`config.mk`:
```
export PLATFORM = asap7
export DESIGN_NAME = clk_phase_gen
export DESIGN_NICKNAME = d
export VERILOG_FILES = /design/src/rtl/clk_phase_gen.sv
export SDC_FILE = /design/constraint.sdc
export NUM_CORES = 1
export LEC_CHECK = 0
export BUFFER_PORTS_ARGS = -buffer_cell BUFx2_ASAP7_75t_R
export CAP_MARGIN = 20
export CORE_MARGIN = 1.5
export CORE_UTILIZATION = 60
export CORNER = TC
export CTS_BUF_LIST = BUFx16f_ASAP7_75t_R
export DETAILED_ROUTE_END_ITERATION = 12
export PLACE_DENSITY = 0.84
export REMOVE_ABC_BUFFERS = 1
export SETUP_SLACK_MARGIN = 50.0
export SYNTH_ARGS = -nofsm -noshare
export SYNTH_HDL_FRONTEND = slang
export SYNTH_SLANG_ARGS = --single-unit
export TNS_END_PERCENT = 20
```
`constraint.sdc`:
```
# times in ps, capacitances in fF
create_clock -name clk_i -period 370 [get_ports clk_i]
set_clock_uncertainty 5 [all_clocks]
set_input_delay 0 -clock clk_i [delete_from_list [all_inputs] [get_ports clk_i]]
set_output_delay 0 -clock clk_i [all_outputs]
set_load 1 [all_outputs]
```
`src/rtl/clk_phase_gen.sv`:
```
// Multiphase clock-enable generator: a self-correcting Johnson counter advanced by a
// runtime prescaler, with a frame strobe and a frame-aligned downstream reset release.
module clk_phase_gen #(
    parameter int NUM_PHASES = 2,
    parameter int PRESCALE_W = 4,
    parameter int RST_HOLD   = 3
) (
    input  logic                  clk_i,
    input  logic                  rst_i,
    input  logic                  en_i,
    input  logic [PRESCALE_W-1:0] prescale_i,
    output logic [NUM_PHASES-1:0] phase_o,
    output logic                  frame_o,
    output logic                  rst_o,
    output logic                  locked_o
);

    localparam int HOLD_W = (RST_HOLD > 1) ? $clog2(RST_HOLD) : 1;
    localparam logic [HOLD_W-1:0] HOLD_LAST = HOLD_W'(RST_HOLD - 1);
    // Selects the NUM_PHASES-1 adjacent-bit pairs of the Johnson register.
    localparam logic [NUM_PHASES-1:0] INNER_PAIRS = {NUM_PHASES{1'b1}} >> 1;

    logic [PRESCALE_W-1:0] pcnt;
    logic [PRESCALE_W-1:0] psc_q;
    logic [NUM_PHASES-1:0] j;
    logic [NUM_PHASES-1:0] j_next;
    logic [HOLD_W-1:0]     hold;
    logic                  tick;
    logic                  boundary;
    logic                  legal;

    assign tick     = en_i && (pcnt == psc_q);
    assign boundary = tick && (j == '0);

    // A thermometer code from either end has at most one transition between adjacent bits.
    assign legal = ($countones((j ^ (j >> 1)) & INNER_PAIRS) <= 1);

    // NOTE: combinational blocks assign every output before any conditional logic, so no latch can be inferred.
    always_comb begin
        j_next    = '0;
        j_next[0] = ~j[NUM_PHASES-1];
        for (int k = 1; k < NUM_PHASES; k++) begin
            j_next[k] = j[k-1];
        end
    end

    // NOTE: all state updates are non-blocking so every flop samples pre-edge values.
    always_ff @(posedge clk_i) begin
        if (rst_i) begin
            pcnt     <= '0;
            psc_q    <= prescale_i;
            j        <= '0;
            hold     <= '0;
            frame_o  <= 1'b0;
            rst_o    <= 1'b1;
            locked_o <= 1'b0;
        end else if (!legal) begin
            // Upset recovery restarts the sequence; the downstream reset is left alone.
            j        <= '0;
            pcnt     <= '0;
            frame_o  <= 1'b0;
            locked_o <= 1'b0;
        end else begin
            frame_o <= boundary;
            if (tick) begin
                pcnt <= '0;
                j    <= j_next;
            end else if (en_i) begin
                pcnt <= pcnt + 1'b1;
            end
            if (boundary) begin
                psc_q <= prescale_i;
                if (rst_o) begin
                    if (hold == HOLD_LAST) begin
                        rst_o    <= 1'b0;
                        locked_o <= 1'b1;
                    end else begin
                        hold <= hold + 1'b1;
                    end
                end else begin
                    locked_o <= 1'b1;
                end
            end
        end
    end

    assign phase_o = j;

endmodule

```
-- Word-level counts from Yosys, hierarchy flattened
Index checks and enable logic that the tools add are counted.
- add/sub/neg operators: 2
- order comparisons: 1
- equality and inequality tests: 3
- mux-type cells: 7
- bitwise logic cells: 4
- reduce and logical (&&, ||, !) cells: 11
- operators with widths (operator ; number):
    2-to-1 mux 4 bit ; 3
    AND reduction 2 bit ; 3
    adder 4 x 1 -> 4 bit (second input constant) ; 1
    == test 4 bit ; 1
    2-to-1 mux 1 bit ; 4
    AND reduction 4 bit ; 1
    nonzero test 2 bit ; 2
    inverter 1 bit ; 3
    OR reduction 3 bit ; 1
    adder 2 x 1 -> 2 bit (second input constant) ; 1
    == test 2 bit (second input constant) ; 1
    logical AND 1 bit ; 2
    logical NOT 2 bit ; 1
    != test 2 x 1 -> 1 bit (second input constant) ; 1
    OR reduction 2 bit ; 1
    <= comparator 1 bit (second input constant) ; 1
    XOR 1 bit ; 1
- register bits: 15
- bits of input ports: 7
- output and inout port bits: 5

-- Longest topological paths before layout
Gate-level depths: netlist of run 1.
- word-level depth: 6
- depth in mapped cells: 5
- mapped depth without buffers: 4

-- Least setup slack after synthesis of run 1
No wires, ideal clock.
- path kind: flip-flop to flip-flop
- from: register pcnt[1]
- to: register hold[0]
- setup time: 18.8 ps
- data arrival time: 212.2 ps
- required time: 346.2 ps
- path slack: 134.0 ps
- stages on the path, launching flop included: 5
- path buffers: 0
- clock period less this slack: 236.0 ps
- path through: DFFHQNx1 > XOR2x1 > AOI221x1 > AND4x2 > OA21x2
- cells in the longest elaborated chain, start to end: 4
- RTL lines (item ; RTL line ; text):
    start: declaration ; 23 ; logic [PRESCALE_W-1:0] pcnt;
    start signal: assignment ; 69 ; pcnt <= pcnt + 1'b1;
    == test 4 bit ; 32 ; assign tick = en_i && (pcnt == psc_q);
    logical AND 1 bit ; 32 ;
    logical AND 1 bit ; 33 ; assign boundary = tick && (j == '0);
    AND reduction 4 bit (no source line) ; - ;
    end signal: assignment ; 78 ; hold <= hold + 1'b1;
    end: declaration ; 27 ; logic [HOLD_W-1:0] hold;
No other way between the ends.
A chain may end at the register's enable or synchronous reset.

-- Final worst setup path of run 1
- from: register pcnt[0]
- to: register pcnt[1]
- cells in the longest elaborated chain, start to end: 3
- elaborated cells between the ends (all ways): 4
- those cells by class: 1 x add/sub; 1 x eq/ne; 2 x reduce/logical
- RTL lines (item):
    branches (longest 3 deep; another with adder 4 x 1 -> 4 bit)
Parallel ways; which one is timed is not known.

==> impl_table.tex, run 1 <==
\begin{tabular}{lr}
\hline
Metric & Value \\
\hline
\multicolumn{2}{l}{\textbf{Worst setup path}} \\
\quad Reg-to-Reg Start & pcnt[0] \\
\quad Data required time at the worst endpoint & about 390 ps \\
\quad Data arrival at the endpoint of the critical path & 271 ps \\
\quad Worst R2R End & pcnt[1] \\
\quad Startpoint Class & flop \\
\quad Crit Path Category & reg -> reg \\
\quad Cells on worst reg2reg path & 3 \\
\quad Setup crit start & pcnt[0] \\
\quad Register-to-Register Setup Slack & approximately 120 ps \\
\quad Destination of the critical timing path & pcnt[1] \\
\quad Largest fanout on the critical path & 7 \\
\quad CP endpoint kind & flop \\
\multicolumn{2}{l}{\textbf{Detailed routing}} \\
\quad Routed wire length per instance & 1.54 um \\
\quad Total via count in the routed design & 790 \\
\quad Iter 0 DRT Violations & 29 \\
\quad Via-per-instance ratio & 6.12 \\
\quad Pre-Repair DR Iteration Count & 2 \\
\quad Total length of routed wires & between 150 and 200 um \\
\quad Post-route ant nets & 0 \\
\quad Remaining routing DRC violations & 0 \\
\multicolumn{2}{l}{\textbf{Power}} \\
\quad Reported leakage power & around 12 nW \\
\quad Sw Share & 0.237 \\
\quad Max VDD drop & between 0.005 and 0.006 V \\
\quad Relative contribution of the clock network to total power & 0.464 \\
\quad Cell internal pwr & 125 uW \\
\quad Net load switching power & 38.8 uW \\
\quad PwrDens & 11300 mW/mm\^{}2 \\
\quad Part of the total power dissipated in sequential elements & 0.360 \\
\quad Portion of total power attributed to combinational logic & 0.176 \\
\multicolumn{2}{l}{\textbf{Finish}} \\
\quad Fraction of layout cells with a size suffix above 1 & 0.485 \\
\quad Number of nets in the layout & between 100 and 150 \\
\quad Fill cell count & 65 \\
\quad N\_diodes & 0 \\
\quad Area growth from synthesis to layout & 25.8\% \\
\quad Design Area, Final & around 15 sq um \\
\multicolumn{2}{l}{\textbf{Timing}} \\
\quad RSZ-0062 raised after global routing & no \\
\quad Maximum frequency from static timing analysis & roughly 3900 MHz \\
\quad Max-slew violation count & 0 \\
\quad Hold violation total from the final report & 0 \\
\quad Post-route clock period utilization & 0.686 \\
\quad Slew Limit Headroom & 0.675 \\
\quad Final critical-path required period & 254 ps \\
\quad Fin Setup TNS & 0 ps \\
\quad Slew at the pin closest to its max-slew limit & just over 100 ps \\
\quad Setup violators final & 0 \\
\multicolumn{2}{l}{\textbf{Clock tree}} \\
\quad Total number of clock tree sinks & 15 \\
\quad Latest clock arrival within the worst-skew pair & roughly 36 ps \\
\quad Buffer depth of the longest clock path & 2 \\
\quad Clock transition at the register clock pins on the worst setup and hold paths after CTS & roughly 9 ps \\
\quad CTS buffer count & 3 \\
\quad Number of buffers inserted to repair setup after CTS & 0 \\
\quad H-tree depth & 1 \\
\quad Clock tree from TritonCTS & built \\
\quad Clock Root Buffer & BUFx16f \\
\multicolumn{2}{l}{\textbf{Die}} \\
\quad Initial standard-cell utilization of the core & 0.652 \\
\quad Die ar. & roughly 55 sq um \\
\quad FP Rows & 15 \\
\quad Core area & $\sim$18 sq um \\
\quad Horizontal die dimension & about 7.4 um \\
\quad Floorplan die height & around 7.4 um \\
\quad Top-level I/O count & 12 \\
\multicolumn{2}{l}{\textbf{Worst hold path}} \\
\quad Worst Hold Class & in -> reg \\
\quad HP Start & prescale\_i[0] \\
\quad Instance count along the most critical hold path & 3 \\
\multicolumn{2}{l}{\textbf{Place}} \\
\quad Area after DPL & $\sim$13 sq um \\
\quad Input/output buffers & 11 \\
\quad Post-detailed-placement half-perimeter wirelength & approximately 140 um \\
\quad RePlAce Congestion & 0.482 \\
\multicolumn{2}{l}{\textbf{Logic synthesis}} \\
\quad Sequential area share after synthesis & 0.379 \\
\quad Register bit total from synthesis & 15 \\
\quad Cells taking the most area after synthesis & DFFHQNx1, AO211x2, AO22x2 \\
\quad Library cell with the largest summed area after synthesis & DFFHQNx1 \\
\quad Post-synthesis instance area & about 12 sq um \\
\quad Avg Cell Area, Syn & 0.146 sq um \\
\quad Synthesized instance count & 79 \\
\quad Syn. warnings & 1 \\
\quad Share of the synthesized area in the top cell type & 0.379 \\
\quad Distinct cells, synth & 30 \\
\multicolumn{2}{l}{\textbf{Global routing}} \\
\quad GR Overflow Total & 0 \\
\quad Aggregate global-route resource usage & 0.0494 \\
\quad Pin count of the biggest net entering global routing & 10 \\
\quad Global-route wire length before repair & about 320 um \\
\quad Vias in the first global route & between 700 and 800 \\
\multicolumn{2}{l}{\textbf{Outcome}} \\
\quad Run status & completed \\
\multicolumn{2}{l}{\textbf{Flow run}} \\
\quad Reported max-cap violation count & 0 \\
\hline
\end{tabular}
[metrics by stage]
step           total power, mW  instances  hold slack, ps  setup slack (ps)  utilization
3_5_place_dp            0.0866        117            20.9               115        0.730
4_1_cts                  0.164        129           0.302               119        0.820
5_1_grt                  0.167        129           0.510               111        0.820
2_1_floorplan           0.0817         76           -7.59               129            -
3_3_place_gp            0.0862        117            20.6               121        0.730
6_report                 0.164        129          0.0533               116        0.820
[layout by cell type, fill, tap and decap left out, types with 2 or more instances in the layout]
master and n:
AND4x2 3, OA21x2 2, BUFx16f 3, INVx1 11, AO21x1 4, OA211x2 3
OA31x2 2, BUFx2 19, XOR2x2 2, NAND2x1 3, DFFHQNx1 15, AND3x1 4
AO211x2 3, AO22x2 4, NOR2x1 6
[layer usage]
| layer | global-route usage | up-vias | routed length (um) |
|---|---|---|---|
| M1 | - | 317 | - |
| M2 | 0.0894 | 429 | 72 |
| M3 | 0.107 | 33 | 105 |
| M4 | 0.0223 | 11 | 14 |
| M5 | 0.0211 | 0 | 8 |
| M6 | 0 | 0 | 0 |
| M7 | 0 | - | 0 |
[state kept, by name, indices dropped and copies added, names as in the netlist]
name and cells:
psc_q 4, frame_o 1, hold 2, pcnt 4, locked_o 1, rst_o 1
phase_o 2
[final cells by class]
class | count | area (sq um) | share of cell area
tap | 30 | 0.875 | 0.0602
clock inverter | 1 | 0.0437 | 0.00301
clock buffer | 3 | 0.962 | 0.0663
sequential | 15 | 4.37 | 0.301
multi-input combinational | 50 | 6.36 | 0.438
inverter | 11 | 0.525 | 0.0361
timing repair buffer | 19 | 1.39 | 0.0954
[critical path, stage by stage, from the launching register on]
cell,delay (ps)
DFFHQNx1,82
AOI211x1,74
NAND2x2,38
AND4x2,41
[timing repair]
| action | in CTS | in global routing |
|---|---|---|
| endpoints found under the hold margin | 6 | 0 |
| resized for setup | 0 | 0 |
| hold buffers | 8 | 0 |
[synth_stat cells, drive strengths merged]
cell type   n
AO31        1
AO22        4
OR2         1
AND4        4
NOR2        6
NAND2       4
BUF         3
AO221       1
XOR2        3
AO21        4
OA211       3
DFFHQN     15
OAI21       1
AOI211      1
XNOR2       1
OR3         2
AND3        4
AO211       3
OR4         1
OA21        2
OA31        2
AND2        1
INV        11
AOI221      1
[how the worst min path moves through the flow]
stage / end / slack [ps]
4_1_cts: psc_q[0] / 0.3
6_report: psc_q[0] / 0.05
2_1_floorplan: frame_o / -8
5_1_grt: psc_q[0] / 0.5
3_3_place_gp: psc_q[1] / 21
3_5_place_dp: psc_q[1] / 21
[power groups by stage]
stage	Combinational, mW	Clock [mW]	Sequential [mW]
global placement	0.0265	0	0.0597
global route	0.0297	0.0777	0.0592
CTS	0.0285	0.0763	0.0590
finish	0.0288	0.0761	0.0590
floorplan	0.0223	0	0.0594
detailed placement	0.0268	0	0.0598
[cells by family (layout without fill, tap and decap cells)]
group	after synthesis	after routing	synth area share
and+or+nand+nor	23	23	0.191
buffers and inverters	14	34	0.0707
AOI/OAI and AO/OA	23	23	0.303
DFF	15	15	0.379
xor gates and xnor gates	4	4	0.0568
Note: power is estimated with default switching activity, not from simulation.
==> run 2, diff against run 1 <==
--- a/config.mk
+++ b/config.mk
@@ -8,11 +8,11 @@
 export BUFFER_PORTS_ARGS = -buffer_cell BUFx2_ASAP7_75t_R
 export CAP_MARGIN = 20
 export CORE_MARGIN = 1.5
-export CORE_UTILIZATION = 60
+export CORE_UTILIZATION = 50
 export CORNER = TC
 export CTS_BUF_LIST = BUFx16f_ASAP7_75t_R
 export DETAILED_ROUTE_END_ITERATION = 12
-export PLACE_DENSITY = 0.84
+export PLACE_DENSITY = 0.75
 export REMOVE_ABC_BUFFERS = 1
 export SETUP_SLACK_MARGIN = 50.0
 export SYNTH_ARGS = -nofsm -noshare
==> constraint.sdc (replaced) <==
# times in ps, capacitances in fF
create_clock -name clk_i -period 208 [get_ports clk_i]
set_clock_uncertainty 5 [all_clocks]
set_input_delay 0 -clock clk_i [delete_from_list [all_inputs] [get_ports clk_i]]
set_output_delay 0 -clock clk_i [all_outputs]
set_load 1 [all_outputs]
==> impl_table.tex, run 2 (synthesis gave the netlist of run 1 again) <==
\begin{tabular}{lr}
\hline
Metric & Value \\
\hline
\multicolumn{2}{l}{\textbf{Timing}} \\
\quad Hold violation total from the final report & 0 \\
\quad Max-slew violation count & 0 \\
\quad Maximum frequency from static timing analysis & 4710 MHz \\
\quad Slew at the pin closest to its max-slew limit & 63.8 ps \\
\quad Slew Limit Headroom & 0.801 \\
\quad Worst path setup slack after routing & -4.26 ps \\
\quad Fin Setup TNS & -25.1 ps \\
\quad Setup violators final & 8 \\
\quad Final critical-path required period & around 210 ps \\
\quad RSZ-0062 raised after global routing & yes \\
\quad Post-route clock period utilization & 1.02 \\
\multicolumn{2}{l}{\textbf{Place}} \\
\quad Input/output buffers & 11 \\
\quad RePlAce Congestion & between 0.4 and 0.5 \\
\quad Cell total after placement & about 130 \\
\quad Post-detailed-placement half-perimeter wirelength & between 100 and 150 um \\
\multicolumn{2}{l}{\textbf{Global routing}} \\
\quad Aggregate global-route resource usage & 0.0431 \\
\quad GR Overflow Total & 0 \\
\quad Pin count of the biggest net entering global routing & 10 \\
\quad Vias in the first global route & around 840 \\
\quad Global-route wire length before repair & between 300 and 400 um \\
\multicolumn{2}{l}{\textbf{Worst setup path}} \\
\quad Critical-path cell list & XOR2x1, AO221x1, OR3x2, AO22x2 \\
\quad Worst path max stage delay & around 58 ps \\
\quad Slowest stage cell on the critical path & DFFHQNx1 \\
\quad CP endpoint kind & flop \\
\quad Register-to-Register Setup Slack & -4 ps \\
\quad Largest fanout on the critical path & 6 \\
\quad Data required time at the worst endpoint & $\sim$230 ps \\
\quad Crit Path Category & reg -> reg \\
\quad Startpoint Class & flop \\
\quad Data arrival at the endpoint of the critical path & roughly 240 ps \\
\multicolumn{2}{l}{\textbf{Detailed routing}} \\
\quad Pre-Repair DR Iteration Count & 4 \\
\quad Routed wire length per instance & 1.31 um \\
\quad Total via count in the routed design & between 800 and 900 \\
\quad Remaining routing DRC violations & 0 \\
\quad Iter 0 DRT Violations & 21 \\
\quad Post-route ant nets & 0 \\
\quad Total length of routed wires & 194 um \\
\quad Via-per-instance ratio & roughly 5.5 \\
\multicolumn{2}{l}{\textbf{Worst hold path}} \\
\quad Worst Hold Class & in -> reg \\
\multicolumn{2}{l}{\textbf{Die}} \\
\quad FP Rows & 17 \\
\quad Horizontal die dimension & $\sim$7.8 um \\
\quad Die ar. & 60.9 sq um \\
\quad Floorplan die height & around 7.8 um \\
\quad Initial standard-cell utilization of the core & 0.529 \\
\quad Top-level I/O count & 12 \\
\quad Core area & approximately 22 sq um \\
\multicolumn{2}{l}{\textbf{Clock tree}} \\
\quad Latest clock arrival within the worst-skew pair & roughly 36 ps \\
\quad Post-cts repair resize count & 0 \\
\quad H-tree depth & 1 \\
\quad Total number of clock tree sinks & 15 \\
\quad Buffer depth of the longest clock path & 2 \\
\quad CTS buffer count & 3 \\
\quad Clock transition at the register clock pins on the worst setup and hold paths after CTS & approximately 9 ps \\
\quad Clock tree from TritonCTS & built \\
\quad Clock Root Buffer & BUFx16f \\
\multicolumn{2}{l}{\textbf{Outcome}} \\
\quad Violations in the final reports & negative setup slack \\
\quad Run status & finished, violations left \\
\multicolumn{2}{l}{\textbf{Finish}} \\
\quad Fill cell count & roughly 120 \\
\quad Fraction of layout cells with a size suffix above 1 & 0.553 \\
\quad Leading cell type in the layout, fill and taps excluded & BUFx2 \\
\quad Area growth from synthesis to layout & 39.1\% \\
\quad N\_diodes & 0 \\
\quad Registers with the highest flip-flop counts & pcnt x4, psc\_q x4 \\
\quad Number of nets in the layout & about 120 \\
\quad Most frequent cells in the layout & BUFx2, DFFHQNx1, BUFx3 \\
\quad Count of placed standard cells in the final layout, fillers left out & around 150 \\
\multicolumn{2}{l}{\textbf{Power}} \\
\quad PwrDens & approximately 19000 mW/mm\^{}2 \\
\quad Reported leakage power & about 15 nW \\
\quad Max VDD drop & between 0.008 and 0.009 V \\
\multicolumn{2}{l}{\textbf{Flow run}} \\
\quad Reported max-cap violation count & 0 \\
\hline
\end{tabular}
-- run 2: cell types whose count changed in the layout (fill, tap and decap cells not counted), sizes merged --
cell | previous run | this run
BUF | 22 | 37
-- run 2: final timing paths --
path | startpoint | to | cells past startpoint
worst max-delay path | pcnt[1] | psc_q[1] | 4
worst min-delay path | prescale_i[1] | psc_q[1] | 3
worst max register to register | pcnt[1] | psc_q[1] | 4
worst min register to register | locked_o | locked_o | 2
-- run 2: cell type report --
type / instances / area (sq um) / share of cell area
repair buffers: 34 / 2.81 / 0.175
multi-input cells: 50 / 6.36 / 0.396
inverters: 11 / 0.525 / 0.0327
clock inverters: 1 / 0.0437 / 0.00272
clock buffers: 3 / 0.962 / 0.0599
well taps: 34 / 0.991 / 0.0617
flip-flops and latches: 15 / 4.37 / 0.272
-- run 2: what timing repair did --
action                                  CTS  global route
endpoints found under the setup margin   15            15
pin swaps                                 6             5
hold buffers                              8             0
setup buffers                             1             1
endpoints found under the hold margin     6             0
-- run 2: layer usage --
metal,track usage,vias to the layer above,wire length [um]
M7,0,-,0
M6,0,0,0
M5,0.0210,0,8
M4,0.0158,11,11
M3,0.0953,27,101
M2,0.0771,431,72
M1,-,348,-
-- run 2: where the power goes --
group          switching (mW)  internal [mW]
clock                  0.0351          0.100
sequential            0.00532         0.0964
combinational          0.0313         0.0387
total                  0.0717          0.236
-- run 2: critical path, delay by kind of cell (launching register included) --
kind / cells / cell delay (ps)
DFF: 1 / 58
and+or+nand+nor: 1 / 44
xor gates and xnor gates: 1 / 33
AOI/OAI and AO/OA: 2 / 67
-- run 2: metrics by stage --
stage / utilization / total power [mW] / instance area [sq um] / worst slack, ps / hold slack [ps]
after detailed placement: 0.656 / 0.169 / 14.3 / -18.8 / 21.1
after global routing: 0.737 / 0.315 / 16.1 / -9.13 / 0.0292
after floorplan: - / 0.145 / 11.3 / -33.3 / -7.59
after CTS: 0.733 / 0.308 / 16.0 / -5.05 / 0.441
final: 0.737 / 0.307 / 16.1 / -4.26 / 0.387
after global placement: 0.656 / 0.168 / 14.3 / -16.0 / 20.6
==> run 3, diff against run 2 <==
--- a/config.mk
+++ b/config.mk
@@ -12,8 +12,8 @@
 export CORNER = TC
 export CTS_BUF_LIST = BUFx16f_ASAP7_75t_R
 export DETAILED_ROUTE_END_ITERATION = 12
+export GPL_ROUTABILITY_DRIVEN = 1
 export PLACE_DENSITY = 0.75
-export REMOVE_ABC_BUFFERS = 1
 export SETUP_SLACK_MARGIN = 50.0
 export SYNTH_ARGS = -nofsm -noshare
 export SYNTH_HDL_FRONTEND = slang
==> impl_table.tex, run 3 (synthesis gave the netlist of run 1 again) <==
\begin{tabular}{lr}
\hline
Metric & Value \\
\hline
\multicolumn{2}{l}{\textbf{Die}} \\
\quad Die ar. & about 60 sq um \\
\quad Horizontal die dimension & approximately 7.8 um \\
\quad Core area & about 22 sq um \\
\quad Initial standard-cell utilization of the core & 0.529 \\
\quad Floorplan die height & between 7 and 8 um \\
\quad FP Rows & 17 \\
\quad Top-level I/O count & 12 \\
\multicolumn{2}{l}{\textbf{Global routing}} \\
\quad GR Overflow Total & 0 \\
\quad Global-route wire length before repair & roughly 360 um \\
\quad Aggregate global-route resource usage & 0.0453 \\
\quad Pin count of the biggest net entering global routing & 10 \\
\quad Vias in the first global route & roughly 890 \\
\multicolumn{2}{l}{\textbf{Timing}} \\
\quad Slew Limit Headroom & 0.796 \\
\quad Final critical-path required period & around 220 ps \\
\quad Fin Setup TNS & -77.0 ps \\
\quad Max-slew violation count & 0 \\
\quad Worst path setup slack after routing & -10.1 ps \\
\quad Slew at the pin closest to its max-slew limit & approximately 65 ps \\
\quad Post-route clock period utilization & 1.05 \\
\quad Maximum frequency from static timing analysis & $\sim$4600 MHz \\
\quad RSZ-0062 raised after global routing & yes \\
\quad Hold violation total from the final report & 0 \\
\quad Setup violators final & 13 \\
\multicolumn{2}{l}{\textbf{Detailed routing}} \\
\quad Post-route ant nets & 0 \\
\quad Pre-Repair DR Iteration Count & 2 \\
\quad Remaining routing DRC violations & 0 \\
\quad Via-per-instance ratio & around 5.6 \\
\quad Total length of routed wires & about 200 um \\
\quad Iter 0 DRT Violations & 15 \\
\quad Routed wire length per instance & 1.33 um \\
\quad Total via count in the routed design & between 800 and 900 \\
\multicolumn{2}{l}{\textbf{Worst setup path}} \\
\quad Data arrival at the endpoint of the critical path & 235 ps \\
\quad CP endpoint kind & flop \\
\quad Cells on worst reg2reg path & 5 \\
\quad Register-to-Register Setup Slack & -10 ps \\
\quad Critical-path cell list & XOR2x2, AOI211x1, BUFx3, AND4x2, OA21x2 \\
\quad Crit Path Category & reg -> reg \\
\quad Data required time at the worst endpoint & about 230 ps \\
\quad Startpoint Class & flop \\
\quad Worst path max stage delay & 54 ps \\
\quad Worst R2R End & hold[0] \\
\quad Slowest stage cell on the critical path & DFFHQNx1 \\
\quad Largest fanout on the critical path & 4 \\
\quad Reg-to-Reg Start & psc\_q[2] \\
\multicolumn{2}{l}{\textbf{Power}} \\
\quad Reported leakage power & between 15 and 20 nW \\
\quad PwrDens & around 19000 mW/mm\^{}2 \\
\quad Max VDD drop & approximately 0.012 V \\
\multicolumn{2}{l}{\textbf{Place}} \\
\quad Cell total after placement & roughly 140 \\
\quad Post-detailed-placement half-perimeter wirelength & about 150 um \\
\quad Input/output buffers & 11 \\
\quad Area after DPL & 14.4 sq um \\
\quad RePlAce Congestion & between 0.4 and 0.5 \\
\quad Worst slack after detailed placement & -20.1 ps \\
\multicolumn{2}{l}{\textbf{Finish}} \\
\quad Leading cell type in the layout, fill and taps excluded & BUFx2 \\
\quad Most frequent cells in the layout & BUFx2, BUFx3, DFFHQNx1 \\
\quad Register area & about 4.4 sq um \\
\quad Registers with the highest flip-flop counts & pcnt x4, psc\_q x4 \\
\quad Fill cell count & $\sim$100 \\
\quad Count of placed standard cells in the final layout, fillers left out & between 150 and 200 \\
\quad Fraction of layout cells with a size suffix above 1 & 0.571 \\
\quad Number of nets in the layout & between 100 and 150 \\
\quad Area of the multi-input gates & 6.36 sq um \\
\quad Utilization after layout & 0.759 \\
\quad Design Area, Final & $\sim$17 sq um \\
\quad Area growth from synthesis to layout & 43.3\% \\
\quad N\_diodes & 0 \\
\multicolumn{2}{l}{\textbf{Worst hold path}} \\
\quad Instance count along the most critical hold path & 3 \\
\quad Min-Delay Endpoint & pcnt[0] \\
\quad Worst Hold Class & in -> reg \\
\quad HP Start & en\_i \\
\multicolumn{2}{l}{\textbf{Clock tree}} \\
\quad Post-cts repair resize count & 0 \\
\quad Clock tree from TritonCTS & built \\
\quad Clock Root Buffer & BUFx16f \\
\quad CTS buffer count & 3 \\
\quad Total number of clock tree sinks & 15 \\
\quad H-tree depth & 1 \\
\quad Clock transition at the register clock pins on the worst setup and hold paths after CTS & 9 ps \\
\quad Latest clock arrival within the worst-skew pair & about 35 ps \\
\quad Buffer depth of the longest clock path & 2 \\
\multicolumn{2}{l}{\textbf{Outcome}} \\
\quad Violations in the final reports & negative setup slack \\
\quad Run status & finished, violations left \\
\multicolumn{2}{l}{\textbf{Flow run}} \\
\quad Reported max-cap violation count & 0 \\
\multicolumn{2}{l}{\textbf{Logic synthesis}} \\
\quad Post-Syn Nets & 86 \\
\hline
\end{tabular}
-- run 3: cell type report --
class                      instances  share of cell area
multi-input combinational         50               0.384
sequential                        15               0.264
timing repair buffer              39               0.199
tap                               34              0.0599
clock buffer                       3              0.0581
inverter                          11              0.0317
clock inverter                     1             0.00264
-- run 3: per-layer routing --
layer | vias to the layer above | wire, um | global-route usage
M7 | - | 0 | 0
M6 | 0 | 0 | 0
M5 | 0 | 5 | 0.0147
M4 | 7 | 15 | 0.0151
M3 | 33 | 103 | 0.0953
M2 | 453 | 78 | 0.0941
M1 | 357 | - | -
-- run 3: through the flow --
stage | hold slack [ps] | total power [mW]
6_report | 6.32 | 0.314
5_1_grt | 7.02 | 0.321
4_1_cts | 5.60 | 0.313
3_5_place_dp | 20.6 | 0.171
3_3_place_gp | 20.6 | 0.169
2_1_floorplan | 3.63 | 0.149
-- run 3: what timing repair did --
action	CTS	global route
hold buffers	9	0
setup buffers	3	1
pin swaps	16	6
endpoints found under the hold margin	6	0
endpoints found under the setup margin	15	15
gates cloned	0	0
-- run 3: critical path: cells and delay by family, from the launching register on --
kind,cells,cell delay (ps)
xor gates and xnor gates,1,35
DFF,1,54
AOI/OAI and AO/OA,2,47
buffers and inverters,1,29
and+or+nand+nor,1,34
-- run 3: how the worst max path moves through the flow --
stage	startpoint	end	slack, ps	cells after the start
after floorplan	pcnt[1]	pcnt[1]	-25	4
after detailed placement	pcnt[2]	rst_o	-20	5
after global routing	pcnt[2]	rst_o	-16	5
final	psc_q[2]	hold[0]	-10	5
after global placement	pcnt[0]	pcnt[3]	-19	4
after CTS	pcnt[2]	rst_o	-14	5
-- run 3: power by group --
part           internal [mW]  leakage, nW  switching [mW]
combinational         0.0432         10.5          0.0318
sequential            0.0964         3.34         0.00605
clock                  0.101         1.56          0.0355
